--- src/rtl/mac_seq_ctrl.sv ---
`timescale 1ns / 1ps
`default_nettype none
// ============================================================================
// Module   : mac_seq_ctrl
// Brief    : Burst sequencer feeding the shared 8x8 multiplier and summing
//            its products into a wide accumulator with a sticky carry flag.
// Revision : 1.0 - initial release
// ============================================================================
module mac_seq_ctrl #(
  parameter int ACC_W = 20,
  parameter int CNT_W = 4
) (
  input  logic             clk,
  input  logic             rst,
  input  logic             start,
  input  logic [CNT_W-1:0] len,
  input  logic             in_valid,
  output logic             in_ready,
  input  logic [7:0]       in_a,
  input  logic [7:0]       in_b,
  output logic [7:0]       mul_a,
  output logic [7:0]       mul_b,
  input  logic [15:0]      mul_p,
  output logic             busy,
  output logic             done,
  output logic [ACC_W-1:0] acc,
  output logic             ovf
);

  localparam int c_sum_w = ACC_W + 1;

  typedef enum logic [1:0] {
    S_IDLE  = 2'd0,
    S_RUN   = 2'd1,
    S_DRAIN = 2'd2,
    S_DONE  = 2'd3
  } state_t;

  state_t             r_state;
  logic [CNT_W-1:0]   r_remaining;
  logic               r_op_v;
  logic [7:0]         r_mul_a;
  logic [7:0]         r_mul_b;
  logic [ACC_W-1:0]   r_acc;
  logic               r_ovf;

  logic               w_handshake;
  logic [c_sum_w-1:0] w_sum;

  // Outputs decode directly from flops, so in_ready never depends on in_valid.
  assign in_ready    = (r_state == S_RUN) && (r_remaining != '0);
  assign busy        = (r_state != S_IDLE);
  assign done        = (r_state == S_DONE);
  assign mul_a       = r_mul_a;
  assign mul_b       = r_mul_b;
  assign acc         = r_acc;
  assign ovf         = r_ovf;

  assign w_handshake = in_valid & in_ready;
  assign w_sum       = {1'b0, r_acc} + c_sum_w'(mul_p);

  always_ff @(posedge clk or posedge rst) begin
    if (rst) begin
      r_state     <= S_IDLE;
      r_remaining <= '0;
      r_op_v      <= 1'b0;
      r_mul_a     <= '0;
      r_mul_b     <= '0;
      r_acc       <= '0;
      r_ovf       <= 1'b0;
    end else begin
      case (r_state)
        S_IDLE: begin
          if (start) begin
            r_acc       <= '0;
            r_ovf       <= 1'b0;
            r_op_v      <= 1'b0;
            r_remaining <= len;
            r_state     <= (len != '0) ? S_RUN : S_DONE;
          end
        end

        S_RUN: begin
          // Product of the pair captured last cycle is on mul_p now.
          if (r_op_v) begin
            r_acc <= w_sum[ACC_W-1:0];
            r_ovf <= r_ovf | w_sum[ACC_W];
          end
          if (w_handshake) begin
            r_mul_a     <= in_a;
            r_mul_b     <= in_b;
            r_op_v      <= 1'b1;
            r_remaining <= r_remaining - CNT_W'(1);
            if (r_remaining == CNT_W'(1)) begin
              r_state <= S_DRAIN;
            end
          end else begin
            r_op_v <= 1'b0;
          end
        end

        S_DRAIN: begin
          if (r_op_v) begin
            r_acc <= w_sum[ACC_W-1:0];
            r_ovf <= r_ovf | w_sum[ACC_W];
          end
          r_op_v  <= 1'b0;
          r_state <= S_DONE;
        end

        S_DONE: begin
          r_state <= S_IDLE;
        end

        default: begin
          r_state <= S_IDLE;
        end
      endcase
    end
  end

endmodule
`default_nettype wire

--- config.mk ---
export PLATFORM = ihp-sg13g2
export DESIGN_NAME = mac_seq_ctrl
export DESIGN_NICKNAME = d
export VERILOG_FILES = /design/src/rtl/mac_seq_ctrl.sv
export SDC_FILE = /design/constraint.sdc
export NUM_CORES = 1
export LEC_CHECK = 0
export BUFFER_PORTS_ARGS = -buffer_cell sg13g2_buf_4
export CAP_MARGIN = 25
export CORE_ASPECT_RATIO = 1.5
export CORE_UTILIZATION = 55
export CTS_CLUSTER_SIZE = 4
export DETAILED_ROUTE_END_ITERATION = 16
export HOLD_SLACK_MARGIN = 0.15
export PLACE_DENSITY = 0.87
export SYNTH_ARGS = -nofsm -noshare
export SYNTH_HDL_FRONTEND = slang
export SYNTH_SLANG_ARGS = --single-unit
--- constraint.sdc ---
create_clock -name clk -period 5 [get_ports clk]
set_clock_uncertainty 0.05 [all_clocks]
set_input_delay 0.5 -clock clk [delete_from_list [all_inputs] [get_ports clk]]
set_output_delay 0.5 -clock clk [all_outputs]
set_load 0.05 [all_outputs]
--- ihp-sg13g2_excerpts/config.mk ---
# Excerpt of ihp-sg13g2/config.mk
# The design's config.mk overrides what is set with ?=.
export DONT_USE_CELLS += \
sg13g2_lgcp_1 \
sg13g2_sighold \
sg13g2_slgcp_1 \
sg13g2_dfrbp_2
export CORE_MARGIN ?= 17.5
export PLACE_DENSITY ?= 0.65
export MIN_ROUTING_LAYER    ?= Metal2
export MAX_ROUTING_LAYER    ?= Metal5
--- ihp-sg13g2_excerpts/tech.lef ---
# Excerpt of ihp-sg13g2/lef/sg13g2_tech.lef
LAYER Metal2
  TYPE ROUTING ;
  DIRECTION VERTICAL ;
  PITCH 0.48 ;
  WIDTH 0.20 ;
END Metal2
LAYER Metal3
  TYPE ROUTING ;
  DIRECTION HORIZONTAL ;
  PITCH 0.42 ;
  WIDTH 0.20 ;
END Metal3
LAYER Metal4
  TYPE ROUTING ;
  DIRECTION VERTICAL ;
  PITCH 0.48 ;
  WIDTH 0.20 ;
END Metal4
LAYER Metal5
  TYPE ROUTING ;
  DIRECTION HORIZONTAL ;
  PITCH 0.42 ;
  WIDTH 0.20 ;
END Metal5
# Excerpt of ihp-sg13g2/lef/sg13g2_stdcell.lef
SITE CoreSite
  CLASS CORE ;
  SIZE 0.48 BY 3.78 ;
END CoreSite
--- ihp-sg13g2_excerpts/setRC.tcl ---
# Excerpt of ihp-sg13g2/setRC.tcl
# Resistance in kohm and capacitance in pF, per um of wire. Final timing uses extracted values instead.
set_layer_rc -layer Metal2 -resistance 2.53519E-03 -capacitance 1.69121E-04
set_layer_rc -layer Metal3 -resistance 1.54329E-03 -capacitance 1.82832E-04
set_layer_rc -layer Metal4 -resistance 6.31424E-04 -capacitance 1.66454E-04
set_layer_rc -layer Metal5 -resistance 6.84051E-04 -capacitance 8.57431E-05
set_wire_rc -signal -resistance 2.07259E-03 -capacitance 1.73072E-04
set_wire_rc -clock -resistance 2.48603E-03 -capacitance 1.44812E-04
--- ihp-sg13g2_excerpts/cells.lib ---
/* Parts of the Liberty data used for synthesis and timing (excerpt, values as in the source).
   Cells: for some kinds of gate, the type with the most total area after synthesis (run 1). It also
   covers part of the worst setup path after synthesis (run 1). Delay tables are given for some arcs
   of that path, cut to the rows and columns near its slews and loads. Of an arc's conditions, only
   those that set its delay on the path are kept. Further tables are examples, with their first few
   index points only. Other cells, attributes and tables are omitted. */
/* ihp-sg13g2/lib/sg13g2_stdcell_typ_1p20V_25C.lib */
library (sg13g2_stdcell_typ_1p20V_25C) {
  delay_model : table_lookup;
  capacitive_load_unit (1,pf);
  leakage_power_unit : "1pW";
  time_unit : "1ns";
  voltage_unit : "1V";
  nom_temperature : 25;
  nom_voltage : 1.2;
  operating_conditions (sg13g2_stdcell_typ_1p20V_25C) {
    process : 1;
    temperature : 25;
    voltage : 1.2;
  }
  lu_table_template (TIMING_DELAY_7x7ds1) {
    variable_1 : input_net_transition;
    variable_2 : total_output_net_capacitance;
  }
  power_lut_template (passive_POWER_7x1ds1) {
    variable_1 : input_transition_time;
  }
  cell (sg13g2_a21o_2) {
    area : 14.5152;
    pin (X) {
      direction : "output";
      function : "((A1*A2)+B1)";
      max_capacitance : 0.6;
      timing () {
        related_pin : "A1";
        timing_sense : positive_unate;
        timing_type : combinational;
        when : "!B1";
        cell_fall (TIMING_DELAY_7x7ds1) {
          index_1 ("0.0186, 0.0966, 0.174");
          index_2 ("0.001, 0.0468");
          values ( \
            "0.116168, 0.192407", \
            "0.146876, 0.22352", \
            "0.169711, 0.247857" \
          );
        }
      }
    }
    pin (A1) {
      direction : "input";
      capacitance : 0.00289873;
    }
    pin (A2) {
      direction : "input";
      capacitance : 0.00289238;
    }
    pin (B1) {
      direction : "input";
      capacitance : 0.00274853;
    }
  }
  cell (sg13g2_and3_1) {
    area : 12.7008;
    pin (X) {
      direction : "output";
      function : "(A*B*C)";
      max_capacitance : 0.3;
      timing () {
        related_pin : "C";
        timing_sense : positive_unate;
        timing_type : combinational;
        cell_rise (TIMING_DELAY_7x7ds1) {
          index_1 ("0.0186, 0.0966");
          index_2 ("0.001, 0.0234");
          values ( \
            "0.102966, 0.178324", \
            "0.132, 0.208011" \
          );
        }
      }
    }
    pin (A) {
      direction : "input";
      capacitance : 0.00253572;
    }
    pin (B) {
      direction : "input";
      capacitance : 0.00251441;
    }
    pin (C) {
      direction : "input";
      capacitance : 0.00252248;
    }
  }
  cell (sg13g2_buf_8) {
    area : 23.5872;
    pin (X) {
      direction : "output";
      function : "A";
      max_capacitance : 2.4;
      timing () {
        related_pin : "A";
        timing_sense : positive_unate;
        timing_type : combinational;
        cell_rise (TIMING_DELAY_7x7ds1) {
          index_1 ("0.0186, 0.0966");
          index_2 ("0.001, 0.1872");
          values ( \
            "0.0558704, 0.128711", \
            "0.0936785, 0.167695" \
          );
        }
      }
    }
    pin (A) {
      direction : "input";
      capacitance : 0.00856578;
    }
  }
  cell (sg13g2_dfrbpq_1) {
    area : 48.9888;
    cell_leakage_power : 510.516;
    pin (Q) {
      direction : "output";
      function : "IQ";
      max_capacitance : 0.3;
    }
    pin (CLK) {
      direction : "input";
      capacitance : 0.00276968;
      internal_power () {
        rise_power (passive_POWER_7x1ds1) {
          index_1 ("0.0186, 0.0966");
          values ( \
            "0.0110468, 0.0106605" \
          );
        }
      }
    }
    pin (D) {
      direction : "input";
      capacitance : 0.00141962;
    }
    pin (RESET_B) {
      direction : "input";
      capacitance : 0.00508666;
    }
    ff (IQ,IQN) {
      clear : "RESET_B'";
      clocked_on : "CLK";
      next_state : "D";
    }
  }
  cell (sg13g2_mux2_1) {
    area : 18.144;
    cell_leakage_power : 246.339;
    pin (X) {
      direction : "output";
      function : "(!S*A0)+(S*A1)";
      max_capacitance : 0.3;
    }
    pin (A0) {
      direction : "input";
      capacitance : 0.00278055;
    }
    pin (A1) {
      direction : "input";
      capacitance : 0.00288461;
    }
    pin (S) {
      direction : "input";
      capacitance : 0.00505031;
    }
  }
  cell (sg13g2_nand4_1) {
    area : 10.8864;
    pin (Y) {
      direction : "output";
      function : "!(A*B*C*D)";
      max_capacitance : 0.3;
      timing () {
        related_pin : "B";
        timing_sense : negative_unate;
        timing_type : combinational;
        cell_fall (TIMING_DELAY_7x7ds1) {
          index_1 ("0.0186, 0.0966");
          index_2 ("0.001, 0.0234, 0.039");
          values ( \
            "0.0712232, 0.249198, 0.371532", \
            "0.0971045, 0.281225, 0.404159" \
          );
        }
      }
    }
    pin (A) {
      direction : "input";
      capacitance : 0.00287103;
    }
    pin (B) {
      direction : "input";
      capacitance : 0.00301034;
    }
    pin (C) {
      direction : "input";
      capacitance : 0.00302907;
    }
    pin (D) {
      direction : "input";
      capacitance : 0.00299934;
    }
  }
  cell (sg13g2_o21ai_1) {
    area : 9.072;
    cell_leakage_power : 126.64;
    pin (Y) {
      direction : "output";
      function : "!((A1+A2)*B1)";
      max_capacitance : 0.3;
    }
    pin (A1) {
      direction : "input";
      capacitance : 0.00337155;
    }
    pin (A2) {
      direction : "input";
      capacitance : 0.0033406;
    }
    pin (B1) {
      direction : "input";
      capacitance : 0.00320963;
    }
  }
  cell (sg13g2_or4_1) {
    area : 14.5152;
    pin (X) {
      direction : "output";
      function : "(A+B+C+D)";
      max_capacitance : 0.3;
      timing () {
        related_pin : "B";
        timing_sense : positive_unate;
        timing_type : combinational;
        cell_rise (TIMING_DELAY_7x7ds1) {
          index_1 ("0.0186, 0.0966");
          index_2 ("0.001, 0.0234");
          values ( \
            "0.0667696, 0.135036", \
            "0.108124, 0.176745" \
          );
        }
      }
    }
    pin (A) {
      direction : "input";
      capacitance : 0.00258785;
    }
    pin (B) {
      direction : "input";
      capacitance : 0.00249715;
    }
    pin (C) {
      direction : "input";
      capacitance : 0.00246439;
    }
    pin (D) {
      direction : "input";
      capacitance : 0.00238229;
    }
  }
}
Yosys cells after proc, flatten, opt, wreduce, memory -nomap -nowiden
Index checks and enable logic that the tools add are counted.
Storage, ports and cells
  input port bits: 40
  logic and storage cells: 49
  output and inout port bits: 40
  register bits after elaboration: 44
Operators by class
  equality and inequality tests: 8
  reduce and logical (&&, ||, !) cells: 14
  bitwise logic cells: 2
  multiplexer cells: 16
  $add $sub $neg: 2
Operators by type and width (number)
  $mux W20: 2
  $pmux W20 S2: 1
  $add A20 B16 Y21: 1
  $reduce_and A3 Y1: 3
  $mux W2: 4
  $mux W4: 2
  $pmux W2 S4: 1
  $pmux W4 S2: 1
  $reduce_bool A4 Y1: 2
  $reduce_bool A2 Y1: 3
  $eq A2 B2 Y1 const B: 2
  $eq A4 B1 Y1 const B: 1
  $ne A2 B1 Y1 const B: 2
  $ne A2 B2 Y1 const B: 2
  $reduce_and A2 Y1: 2
  $sub A4 B1 Y4 const B: 1
  $mux W1: 3
  $pmux W1 S3: 1
  $reduce_bool A3 Y1: 1
  $eq A2 B1 Y1 const B: 1
  $logic_not A2 Y1: 1
  $pmux W1 S2: 1
  $reduce_or A2 Y1: 1
  $and A1 B1 Y1: 1
  2 further kinds: 2

Longest topological paths before layout
Gate-level depths: netlist (run 1).
  depth in word-level cells: 5
  mapped depth: 12
  mapped depth without buffers: 11

Least setup slack after synthesis (run 1)
No wires, ideal clock.
  path kind: in2reg
  start: in mul_p[0]
  end: reg r_acc[18] (netlist: acc[18])
  arrival time: 2.063 ns
  setup slack: 2.755 ns
  required time: 4.818 ns
  stages on the path: 12
  library setup time: 0.132 ns
  buffers on the path: 1
  cell sequence: and2_1 a21o_1 a221oi_1 nor4_1 or4_1 a21o_2 a221oi_1 a21o_1 and3_1 buf_8 or4_1 nand4_1
Between the ends
  cells in the longest elaborated chain, start to end: 3
Ends and longest elaborated chain
  start: declaration: RTL line 23  | input logic [15:0] mul_p,
  $add A20 B16 Y21: RTL line 60  | assign w_sum = {1'b0, r_acc} + c_sum_w'(mul_p);
  $mux W20: RTL line 85, 103
  $pmux W20 S2: RTL line 72  | case (r_state)
  end signal: assignment: RTL line 86  | r_acc <= w_sum[ACC_W-1:0];
  end signal: assignment: RTL line 104  | r_acc <= w_sum[ACC_W-1:0];
  end: declaration: RTL line 44  | logic [ACC_W-1:0] r_acc;
No other way between the ends. The select of a mux whose other input is x is not followed.
A chain may end at the register's enable or synchronous reset.

Worst setup path after layout (run 1)
  start: in mul_p[1]
  end: reg r_acc[16] (netlist: acc[16])
The elaborated chain is that of the path after synthesis.

The excerpt's cells in the synthesized netlist (run 1)
Cells by type
  dfrbpq_1: number 44, area 2155.5 µm²
  o21ai_1: number 44, area 399.2 µm²
  mux2_1: number 16, area 290.3 µm²
  or4_1: number 4, area 58.1 µm²
  buf_8: number 1, area 23.6 µm²
  nand4_1: number 2, area 21.8 µm²
  a21o_2: number 1, area 14.5 µm²
  and3_1: number 1, area 12.7 µm²
  types not in the excerpt (23): number 204, area 1901.3 µm²
  total: number 317, area 4877.0 µm²

Worst setup path after synthesis (run 1), arc by arc
No wires, ideal clock.
Launch
  path kind: in2reg
  arrival at the input port: 0.5000 ns
Arc by arc
  and2_1: pins A->X, transitions fall->fall, input transition 0.0000 ns, output load 0.0078 pF, cell delay 0.0653 ns, arrival at the output 0.5653 ns
  a21o_1: pins A2->X, transitions fall->fall, input transition 0.0399 ns, output load 0.0030 pF, cell delay 0.1147 ns, arrival at the output 0.6800 ns
  a221oi_1: pins A2->Y, transitions fall->rise, input transition 0.0318 ns, output load 0.0089 pF, cell delay 0.1940 ns, arrival at the output 0.8741 ns
  nor4_1: pins A->Y, transitions rise->fall, input transition 0.1930 ns, output load 0.0082 pF, cell delay 0.1171 ns, arrival at the output 0.9912 ns
  or4_1: pins A->X, transitions fall->fall, input transition 0.0789 ns, output load 0.0079 pF, cell delay 0.2333 ns, arrival at the output 1.2245 ns
  a21o_2: pins A1->X, transitions fall->fall, input transition 0.0577 ns, output load 0.0113 pF, cell delay 0.1488 ns, arrival at the output 1.3733 ns
  a221oi_1: pins A2->Y, transitions fall->rise, input transition 0.0430 ns, output load 0.0058 pF, cell delay 0.1707 ns, arrival at the output 1.5439 ns
  a21o_1: pins A2->X, transitions rise->rise, input transition 0.1418 ns, output load 0.0051 pF, cell delay 0.1453 ns, arrival at the output 1.6892 ns
  and3_1: pins C->X, transitions rise->rise, input transition 0.0388 ns, output load 0.0087 pF, cell delay 0.1365 ns, arrival at the output 1.8257 ns
  buf_8: pins A->X, transitions rise->rise, input transition 0.0546 ns, output load 0.0225 pF, cell delay 0.0818 ns, arrival at the output 1.9075 ns
  or4_1: pins B->X, transitions rise->rise, input transition 0.0263 ns, output load 0.0031 pF, cell delay 0.0773 ns, arrival at the output 1.9848 ns
  nand4_1: pins B->Y, transitions rise->fall, input transition 0.0287 ns, output load 0.0014 pF, cell delay 0.0780 ns, arrival at the output 2.0628 ns
At the end point
  arrival time: 2.0628 ns
  required time: 4.8176 ns
  setup slack: 2.7548 ns

==> summary.txt, run 1 <==
1st-pass router iterations - 4
Initial antenna violation count - 0
Vias post-DR - 2521
Starting density of the core - 56.4%
DRT iter0 DRCs - 171
DRC - 0
Unrepaired setup endpoints after global routing - no
Cell Rows - 30
First-pass GRT wire length - 15600 µm
Crit path kind - in2reg
Finished Layout Cells - 416
CTS Buf Count - 9
TNS Setup - 0 ps
CP max FO - 6
Yosys reg bits - 44
Synth Instances - 317
Most frequent cells in the layout - buf_4 (88), o21ai_1 (44), dfrbpq_1 (44), nand2_1 (32), inv_1 (23)
Clock Sinks - 44
Reg power frac - 44.0%
Post-route ant nets - 0
Total global routing overflow - 0
Die X - 112 µm
Worst Hold Class - reg2reg
Placer congestion estimate - 0.551
Sw Share - 38.5%
Routed wire length - 9690 µm
Critical Path Start Type - input pin
Vias in the first global route - 2454
ANT cells - 0
Slew @ Worst Pin - 335 ps
Peak Freq - 430 MHz
Synth Cell Area - 4880 µm²
Routed vias/inst - 6.06
Gr usage total - 8.45%
Most common cell after layout, fill and taps aside - buf_4
Clock-pin slew on the worst setup and hold paths - 40 ps
DP Area - 6060 µm²
Average wire per standard cell - 23.3 µm
Synth Area per Inst - 15.4 µm²
DIE AREA - 16800 µm²
Chip height - 150 µm
Cell area after layout - 6210 µm²
H-tree levels - 3
Switching pwr - 0.704 mW
Max-slew violations - 0
# hold bufs at CTS - 0
Pwr per Cell Area - 295 nW/µm²
Well Taps - 0
Number of port buffers - 79
Fin crit share - 46.5%
Setup crit end kind - register
Postcts setup bufs - 0
WP data required - 5040 ps
Syn_nets - 357
Max-fanout violation count - 0
Clk root buf - buf_4
Seq/Total Area, Yosys - 44.2%
Largest net degree at the start of global routing - 9
CTS tree - built
Max cap viols - 0
Layout net count - 454
Fraction of layout cells with a size suffix above 1 - 22.1%
Pleak - 196 nW
Core box area - 8650 µm²
Clk buf depth - 2
Outcome - completed
Tmin final - 2330 ps
Ys Warns - 1
Pint - 1.13 mW
# resized after CTS - 0
Worst slew margin - 86.6%
Yosys cell types - 31
Final Hold Violating Endpoints - 0
Comb power frac - 48.0%
Worst vdd ir - 0.00256 V
Clock network power share - 8.0%
Top FF cell, synth - dfrbpq_1
Setup-failing EPs final - 0
Worst-Skew Late Latency - 230 ps
DP HPWL - 7980 µm
Dpl cells - 403
I/O pin cnt - 80
P&R area growth vs syn - 27.3%
WP data arrival - 2370 ps
==> stage by stage <==
step / hold WS [ps] / worst slack, ps / utilization (%) / power (mW)
floorplan: 223 / 2750 / - / 1.40
global placement: 238 / 2510 / 70.0 / 1.67
detailed placement: 241 / 2460 / 70.0 / 1.69
CTS: 254 / 2710 / 71.8 / 1.84
global route: 263 / 2550 / 71.8 / 1.94
finish: 259 / 2670 / 71.8 / 1.83
==> routing by layer <==
| layer | up-vias | GRT usage, % | part of all wire [%] | wire length (µm) |
|---|---|---|---|---|
| Metal3 | 81 | 11.2 | 39 | 3740 |
| Metal5 | - | 0 | 0 | 0 |
| Metal4 | 0 | 0 | 4.4 | 425 |
| Metal2 | 1092 | 24.3 | 57 | 5520 |
| Metal1 | 1348 | - | - | - |
==> layout make-up <==
type / instances / area [µm²]
multi-input cells: 245 / 2540
clock inverters: 4 / 21.8
inverters: 19 / 103
clock buffers: 9 / 131
fillers: 409 / 2440
flip-flops and latches: 44 / 2160
repair buffers: 95 / 1260
==> power groups by stage <==
stage / clock network (mW) / logic (mW) / registers, mW
5_1_grt: 0.166 / 0.947 / 0.829
3_5_place_dp: 0 / 0.880 / 0.813
4_1_cts: 0.150 / 0.883 / 0.808
2_1_floorplan: 0 / 0.397 / 1.00
6_report: 0.147 / 0.878 / 0.806
3_3_place_gp: 0 / 0.863 / 0.807
==> path summary, 6_finish.rpt <==
| kind | start | end | slack (ps) | depth (start not counted) |
|---|---|---|---|---|
| setup / recovery | mul_p[1] | acc[16]$_DFFE_PP0P_ | 2670 | 12 |
| hold / removal | r_op_v$_DFFE_PP0P_ | r_op_v$_DFFE_PP0P_ | 260 | 2 |
| setup reg to reg | acc[1]$_DFFE_PP0P_ | acc[16]$_DFFE_PP0P_ | 2740 | 11 |
| hold reg to reg | r_op_v$_DFFE_PP0P_ | r_op_v$_DFFE_PP0P_ | 260 | 2 |
| max in group asynchronous | rst | mul_a[0]$_DFFE_PP0P_ | 3680 | 5 |
| min in group asynchronous | rst | mul_b[0]$_DFFE_PP0P_ | 530 | 2 |
==> registers in the layout, summed over array words and instances (netlist names) <==
signal,flops
acc,20
r_state,2
ovf,1
r_remaining,4
mul_b,8
r_op_v,1
mul_a,8
==> cell usage after synthesis, drive strengths merged, types with 4 or more instances <==
library cell / n / area share, %
a21o: 15 / 3.9
a21oi: 21 / 3.9
a221oi: 6 / 1.8
a22oi: 4 / 0.89
and2: 11 / 2.0
buf: 9 / 1.7
dfrbpq: 44 / 44
inv: 19 / 2.1
mux2: 16 / 6.0
nand2: 32 / 4.8
nand2b: 4 / 0.74
nand3: 9 / 1.7
nor2: 23 / 3.5
nor2b: 7 / 1.3
nor3: 11 / 2.0
nor4: 4 / 0.89
o21ai: 44 / 8.2
or2: 5 / 0.97
or3: 6 / 1.6
or4: 5 / 1.5
xnor2: 10 / 3.0
xor2: 6 / 1.8
==> cell families (layout without fill, tap and decap cells) <==
kind of cell / after synthesis / after routing / share of synthesized area (%)
flip-flops: 44 / 44 / 44.2
AND/OR/NAND/NOR: 123 / 123 / 22.6
buffers and inverters: 28 / 127 / 3.79
multiplexers: 16 / 16 / 5.95
AO/OA/AOI/OAI: 90 / 90 / 18.7
XOR/XNOR: 16 / 16 / 4.76
==> critical path, stage by stage <==
cell,delay [ps]
buf_4,80
a22oi_1,80
o21ai_1,140
a21oi_1,140
nor4_1,260
or4_1,210
a21o_2,140
o21ai_1,90
a221oi_1,310
nor2_2,140
or2_1,130
a221oi_1,150
Note: power is estimated with default switching activity, not from simulation.
==> run 2: changes to the inputs <==
CORE_UTILIZATION = 54   (was 55)
PLACE_DENSITY = 0.86   (was 0.87)
clock period = 2.3 ns   (was 5 ns; I/O delays follow)
==> run 2 against run 1 <==
Net effect: register-to-register slack worse by 2600 ps; hold slack worse by 91 ps; wire length up 14%; utilization up 2.9 points; critical path depth unchanged; first-iteration DRC count up 7.6%; largest cell class unchanged; highest routed layer is now Metal5.
==> summary.txt, run 2 (same netlist as run 1, synthesis figures left out) <==
Outcome - completed
P&R area growth vs syn - 34.2%
First-pass GRT wire length - 17000 µm
DRT iter0 DRCs - 184
Final Hold Violating Endpoints - 0
Average wire per standard cell - 25.3 µm
Layout net count - 473
TNS Setup - 0 ps
Clock-pin slew on the worst setup and hold paths - 50 ps
Clk root buf - buf_4
Max-slew violations - 0
Placer congestion estimate - 0.541
Tmin final - 2190 ps
Finished Layout Cells - 435
Worst vdd ir - 0.00560 V
H-tree levels - 3
Worst Hold Class - in2reg
Vias in the first global route - 2552
Chip height - 151 µm
Hold Path Sink - mul_a[0]$_DFFE_PP0P_
DIE AREA - 17000 µm²
Total global routing overflow - 0
Max cap viols - 0
Crit path kind - reg2reg
Cell Rows - 30
DRC - 0
WP data required - 2350 ps
Clk buf depth - 2
Routed vias/inst - 6.09
Place WS - 63.0 ps
Fin crit share - 95.2%
Pwr per Cell Area - 619 nW/µm²
Starting density of the core - 55.7%
Max FFs per register - 20
Well Taps - 0
RR Endpoint - acc[18]$_DFFE_PP0P_
Final-layout fill cell count - 386
Slew @ Worst Pin - 286 ps
Vias post-DR - 2650
DP HPWL - 8060 µm
Fraction of layout cells with a size suffix above 1 - 22.8%
Setup-failing EPs final - 0
Setup ws final - 111 ps
Initial antenna violation count - 0
Number of port buffers - 79
Post-route ant nets - 0
Hold path startpoint - in_a[0]
Hold Path Depth - 2
Largest net degree at the start of global routing - 9
Pleak - 191 nW
WP data arrival - 2240 ps
Worst slew margin - 88.6%
Clock Sinks - 44
Worst reg2reg path depth - 12
Worst r2r src - acc[0]$_DFFE_PP0P_
Setup crit end kind - register
Routed wire length - 11000 µm
CTS Buf Count - 9
Max-fanout violation count - 0
Core box area - 8760 µm²
Fin util - 74.7%
Gr usage total - 8.95%
Worst-Skew Late Latency - 230 ps
I/O pin cnt - 80
Most frequent cells in the layout - buf_4 (88), o21ai_1 (44), dfrbpq_1 (43), nand2_1 (32), inv_1 (23)
Register area - 2160 µm²
R2r setup slk - 110 ps
CP max FO - 8
1st-pass router iterations - 4
Most common cell after layout, fill and taps aside - buf_4
Multi-input gate area - 2570 µm²
ANT cells - 0
Critical Path Start Type - register
Peak Freq - 457 MHz
CTS tree - built
Dpl cells - 402
Die X - 113 µm
[run 2: critical path, cell delays in order (launching register included)]
cell	delay [ps]
dfrbpq_1	220
and2_1	110
a21o_1	120
a221oi_1	130
buf_2	130
nor4_2	60
or4_1	270
a21o_2	170
a221oi_1	190
a21o_1	160
and3_1	220
or4_1	140
nand4_1	90
[run 2: report_power, final]
group / switching [mW] / internal, mW
Sequential: 0.235 / 1.53
Combinational: 1.18 / 0.792
Clock: 0.171 / 0.149
[run 2: routing by layer]
layer   GRT usage (%)  part of all wire, %  wire length, µm
Metal2           24.1                   57             6300
Metal4              0                  3.2              355
Metal5              0                0.036                4
Metal3           12.8                   39             4350
[run 2: final cells by class]
| cell class | count | share of cell area (%) |
|---|---|---|
| sequential | 44 | 33.0 |
| clock inverter | 4 | 0.333 |
| clock buffer | 9 | 2.00 |
| timing repair buffer | 114 | 23.8 |
| inverter | 19 | 1.58 |
| multi-input combinational | 245 | 39.3 |
[run 2: through the flow]
step	hold WS [ps]	total power [mW]	instance area, µm²
floorplan	223	3.05	4880
global placement	239	3.63	6050
detailed placement	258	3.68	6050
CTS	157	4.02	6480
global route	151	4.27	6550
finish	168	4.05	6550
[run 2: worst max path at each step]
stage                                   from  cells past startpoint             endpoint  slack, ps
after detailed placement            mul_p[0]                     12  acc[18]$_DFFE_PP0P_         60
after global placement              mul_p[0]                     12  acc[18]$_DFFE_PP0P_        100
after CTS                 acc[0]$_DFFE_PP0P_                     11  acc[18]$_DFFE_PP0P_        120
after floorplan           acc[0]$_DFFE_PP0P_                     12  acc[18]$_DFFE_PP0P_        190
final                     acc[0]$_DFFE_PP0P_                     12  acc[18]$_DFFE_PP0P_        110
after global routing      acc[3]$_DFFE_PP0P_                     12  acc[16]$_DFFE_PP0P_        -10
[run 2: what timing repair did]
item	CTS	global route
hold endpoints to repair	17	0
setup endpoints to repair	0	6
hold buffers	17	0
gates resized for setup	0	5
setup buffers	0	3
==> run 3: changes to the inputs <==
BUFFER_PORTS_ARGS = -buffer_cell sg13g2_buf_2   (was -buffer_cell sg13g2_buf_4)
==> run 3 against run 2 <==
Net effect: final area is 6.5% lower; largest power group unchanged; total power is 4.0% lower; flip-flop and latch count stayed put; largest cell class unchanged; die area stayed put; first-iteration DRC count is 22% higher.
==> summary.txt, run 3 (same netlist as run 1, synthesis figures left out) <==
Well Taps - 0
RR Endpoint - acc[18]$_DFFE_PP0P_
Clock-pin slew on the worst setup and hold paths - 50 ps
Vias post-DR - 2581
Total global routing overflow - 0
Gr usage total - 8.91%
Critical path, cell by cell - and2_1, a21o_1, a221oi_1, buf_2, nor4_2, or4_1, a21o_2, a221oi_1, a21o_1, and3_1, or4_1, nand4_1
1st-pass router iterations - 4
H-tree levels - 3
Fin crit share - 94.7%
Fraction of layout cells with a size suffix above 1 - 22.5%
Worst reg2reg path depth - 12
Tot Pwr - 3.89 mW
CTS Buf Count - 9
Worst slew margin - 87.4%
TNS Setup - 0 ps
Chip height - 151 µm
Initial antenna violation count - 0
CP delay by family, top - simple AND/OR/NAND/NOR gates
Setup-failing EPs final - 0
Peak Freq - 459 MHz
I/O pin cnt - 80
Max FFs per register - 20
Worst path bufs/invs - 1
Starting density of the core - 55.7%
Critical Path Start Type - register
Vias in the first global route - 2524
Clk root buf - buf_4
Final Hold Violating Endpoints - 0
Routed wire length - 10600 µm
Tmin final - 2180 ps
Largest net degree at the start of global routing - 9
Most frequent cells in the layout - buf_2 (81), o21ai_1 (44), dfrbpq_1 (44), nand2_1 (32), inv_1 (23)
ANT cells - 0
Die X - 113 µm
WP data required - 2350 ps
Slew @ Worst Pin - 315 ps
Pwr per Cell Area - 635 nW/µm²
Max-fanout violation count - 0
Worst Hold Class - in2reg
Number of port buffers - 79
Most common cell after layout, fill and taps aside - buf_2
CP max stage cell - or4_1
Hold Path Sink - r_remaining[0]$_DFFE_PP0P_
Clk buf depth - 2
Layout net count - 474
DP HPWL - 8050 µm
Hold Path Depth - 3
CTS tree - built
Outcome - completed
CP peak stage delay - 250 ps
Worst vdd ir - 0.00576 V
DRT iter0 DRCs - 224
Max-slew violations - 0
Worst-Skew Late Latency - 230 ps
Clock Sinks - 44
R2r setup slk - 120 ps
Core box area - 8760 µm²
Post-route ant nets - 0
Crit path kind - reg2reg
Final-layout fill cell count - 440
Max cap viols - 0
P&R area growth vs syn - 25.5%
Placer congestion estimate - 0.549
Pleak - 201 nW
Routed vias/inst - 5.92
Setup crit end kind - register
Cell Rows - 30
DRC - 0
DIE AREA - 17000 µm²
Average wire per standard cell - 24.4 µm
Hold path startpoint - len[0]
CP max FO - 8
WP data arrival - 2230 ps
First-pass GRT wire length - 16900 µm
Worst r2r src - acc[0]$_DFFE_PP0P_
==> run 3: through the flow <==
| step | setup slack (ps) | cell area (µm²) | util [%] | std cells | hold WS (ps) |
|---|---|---|---|---|---|
| after CTS | 98.8 | 6050 | 69.1 | 432 | 154 |
| final | 123 | 6120 | 69.9 | 436 | 171 |
| after detailed placement | 26.8 | 5620 | 64.2 | 402 | 246 |
| after floorplan | 186 | 4880 | - | 317 | 223 |
| after global routing | -23.2 | 6120 | 69.9 | 436 | 164 |
| after global placement | 84.8 | 5620 | 64.2 | 402 | 240 |
==> run 3: worst max path at each step <==
stage,cells after the start,to,from,slack [ps]
after floorplan,12,acc[18]$_DFFE_PP0P_,acc[0]$_DFFE_PP0P_,190
after global placement,12,acc[18]$_DFFE_PP0P_,mul_p[0],80
after detailed placement,12,acc[18]$_DFFE_PP0P_,mul_p[0],30
after CTS,11,acc[18]$_DFFE_PP0P_,acc[0]$_DFFE_PP0P_,100
after global routing,12,acc[18]$_DFFE_PP0P_,acc[0]$_DFFE_PP0P_,-20
final,12,acc[18]$_DFFE_PP0P_,acc[0]$_DFFE_PP0P_,120
==> run 3: layout make-up <==
class / count / area (µm²) / share of cell area (%)
Multi-Input combinational cell: 245 / 2570 / 42.1
Sequential cell: 44 / 2160 / 35.2
Inverter: 19 / 103 / 1.69
Timing Repair Buffer: 115 / 1140 / 18.6
Clock inverter: 4 / 21.8 / 0.356
Clock buffer: 9 / 131 / 2.13
==> run 3: what timing repair did <==
action,in CTS,in global routing
setup buffers,0,4
gates resized for setup,0,4
hold endpoints to repair,17,0
endpoints found under the setup margin,0,6
hold buffers,17,0
==> run 3: worst register-to-register path, stage by stage (launching register included) <==
cell and delay (ps):
dfrbpq_1 220, and2_1 110, a21o_1 120, a221oi_1 140, buf_2 130, nor4_2 50, or4_1 250, a21o_2 160
a221oi_1 190, a21o_1 160, and3_1 220, or4_1 140, nand4_1 90
==> run 3: where the power goes <==
group          total (mW)  internal [mW]  switching (mW)
combinational        1.82          0.653            1.16
clock               0.323          0.149           0.174
sequential           1.75           1.53           0.223
total                3.89           2.33            1.56
==> run 3: metal layers <==
| layer | routed length [µm] | GRT usage [%] |
|---|---|---|
| Metal3 | 4180 | 12.1 |
| Metal5 | 0 | 0 |
| Metal4 | 435 | 0 |
| Metal2 | 6010 | 24.8 |
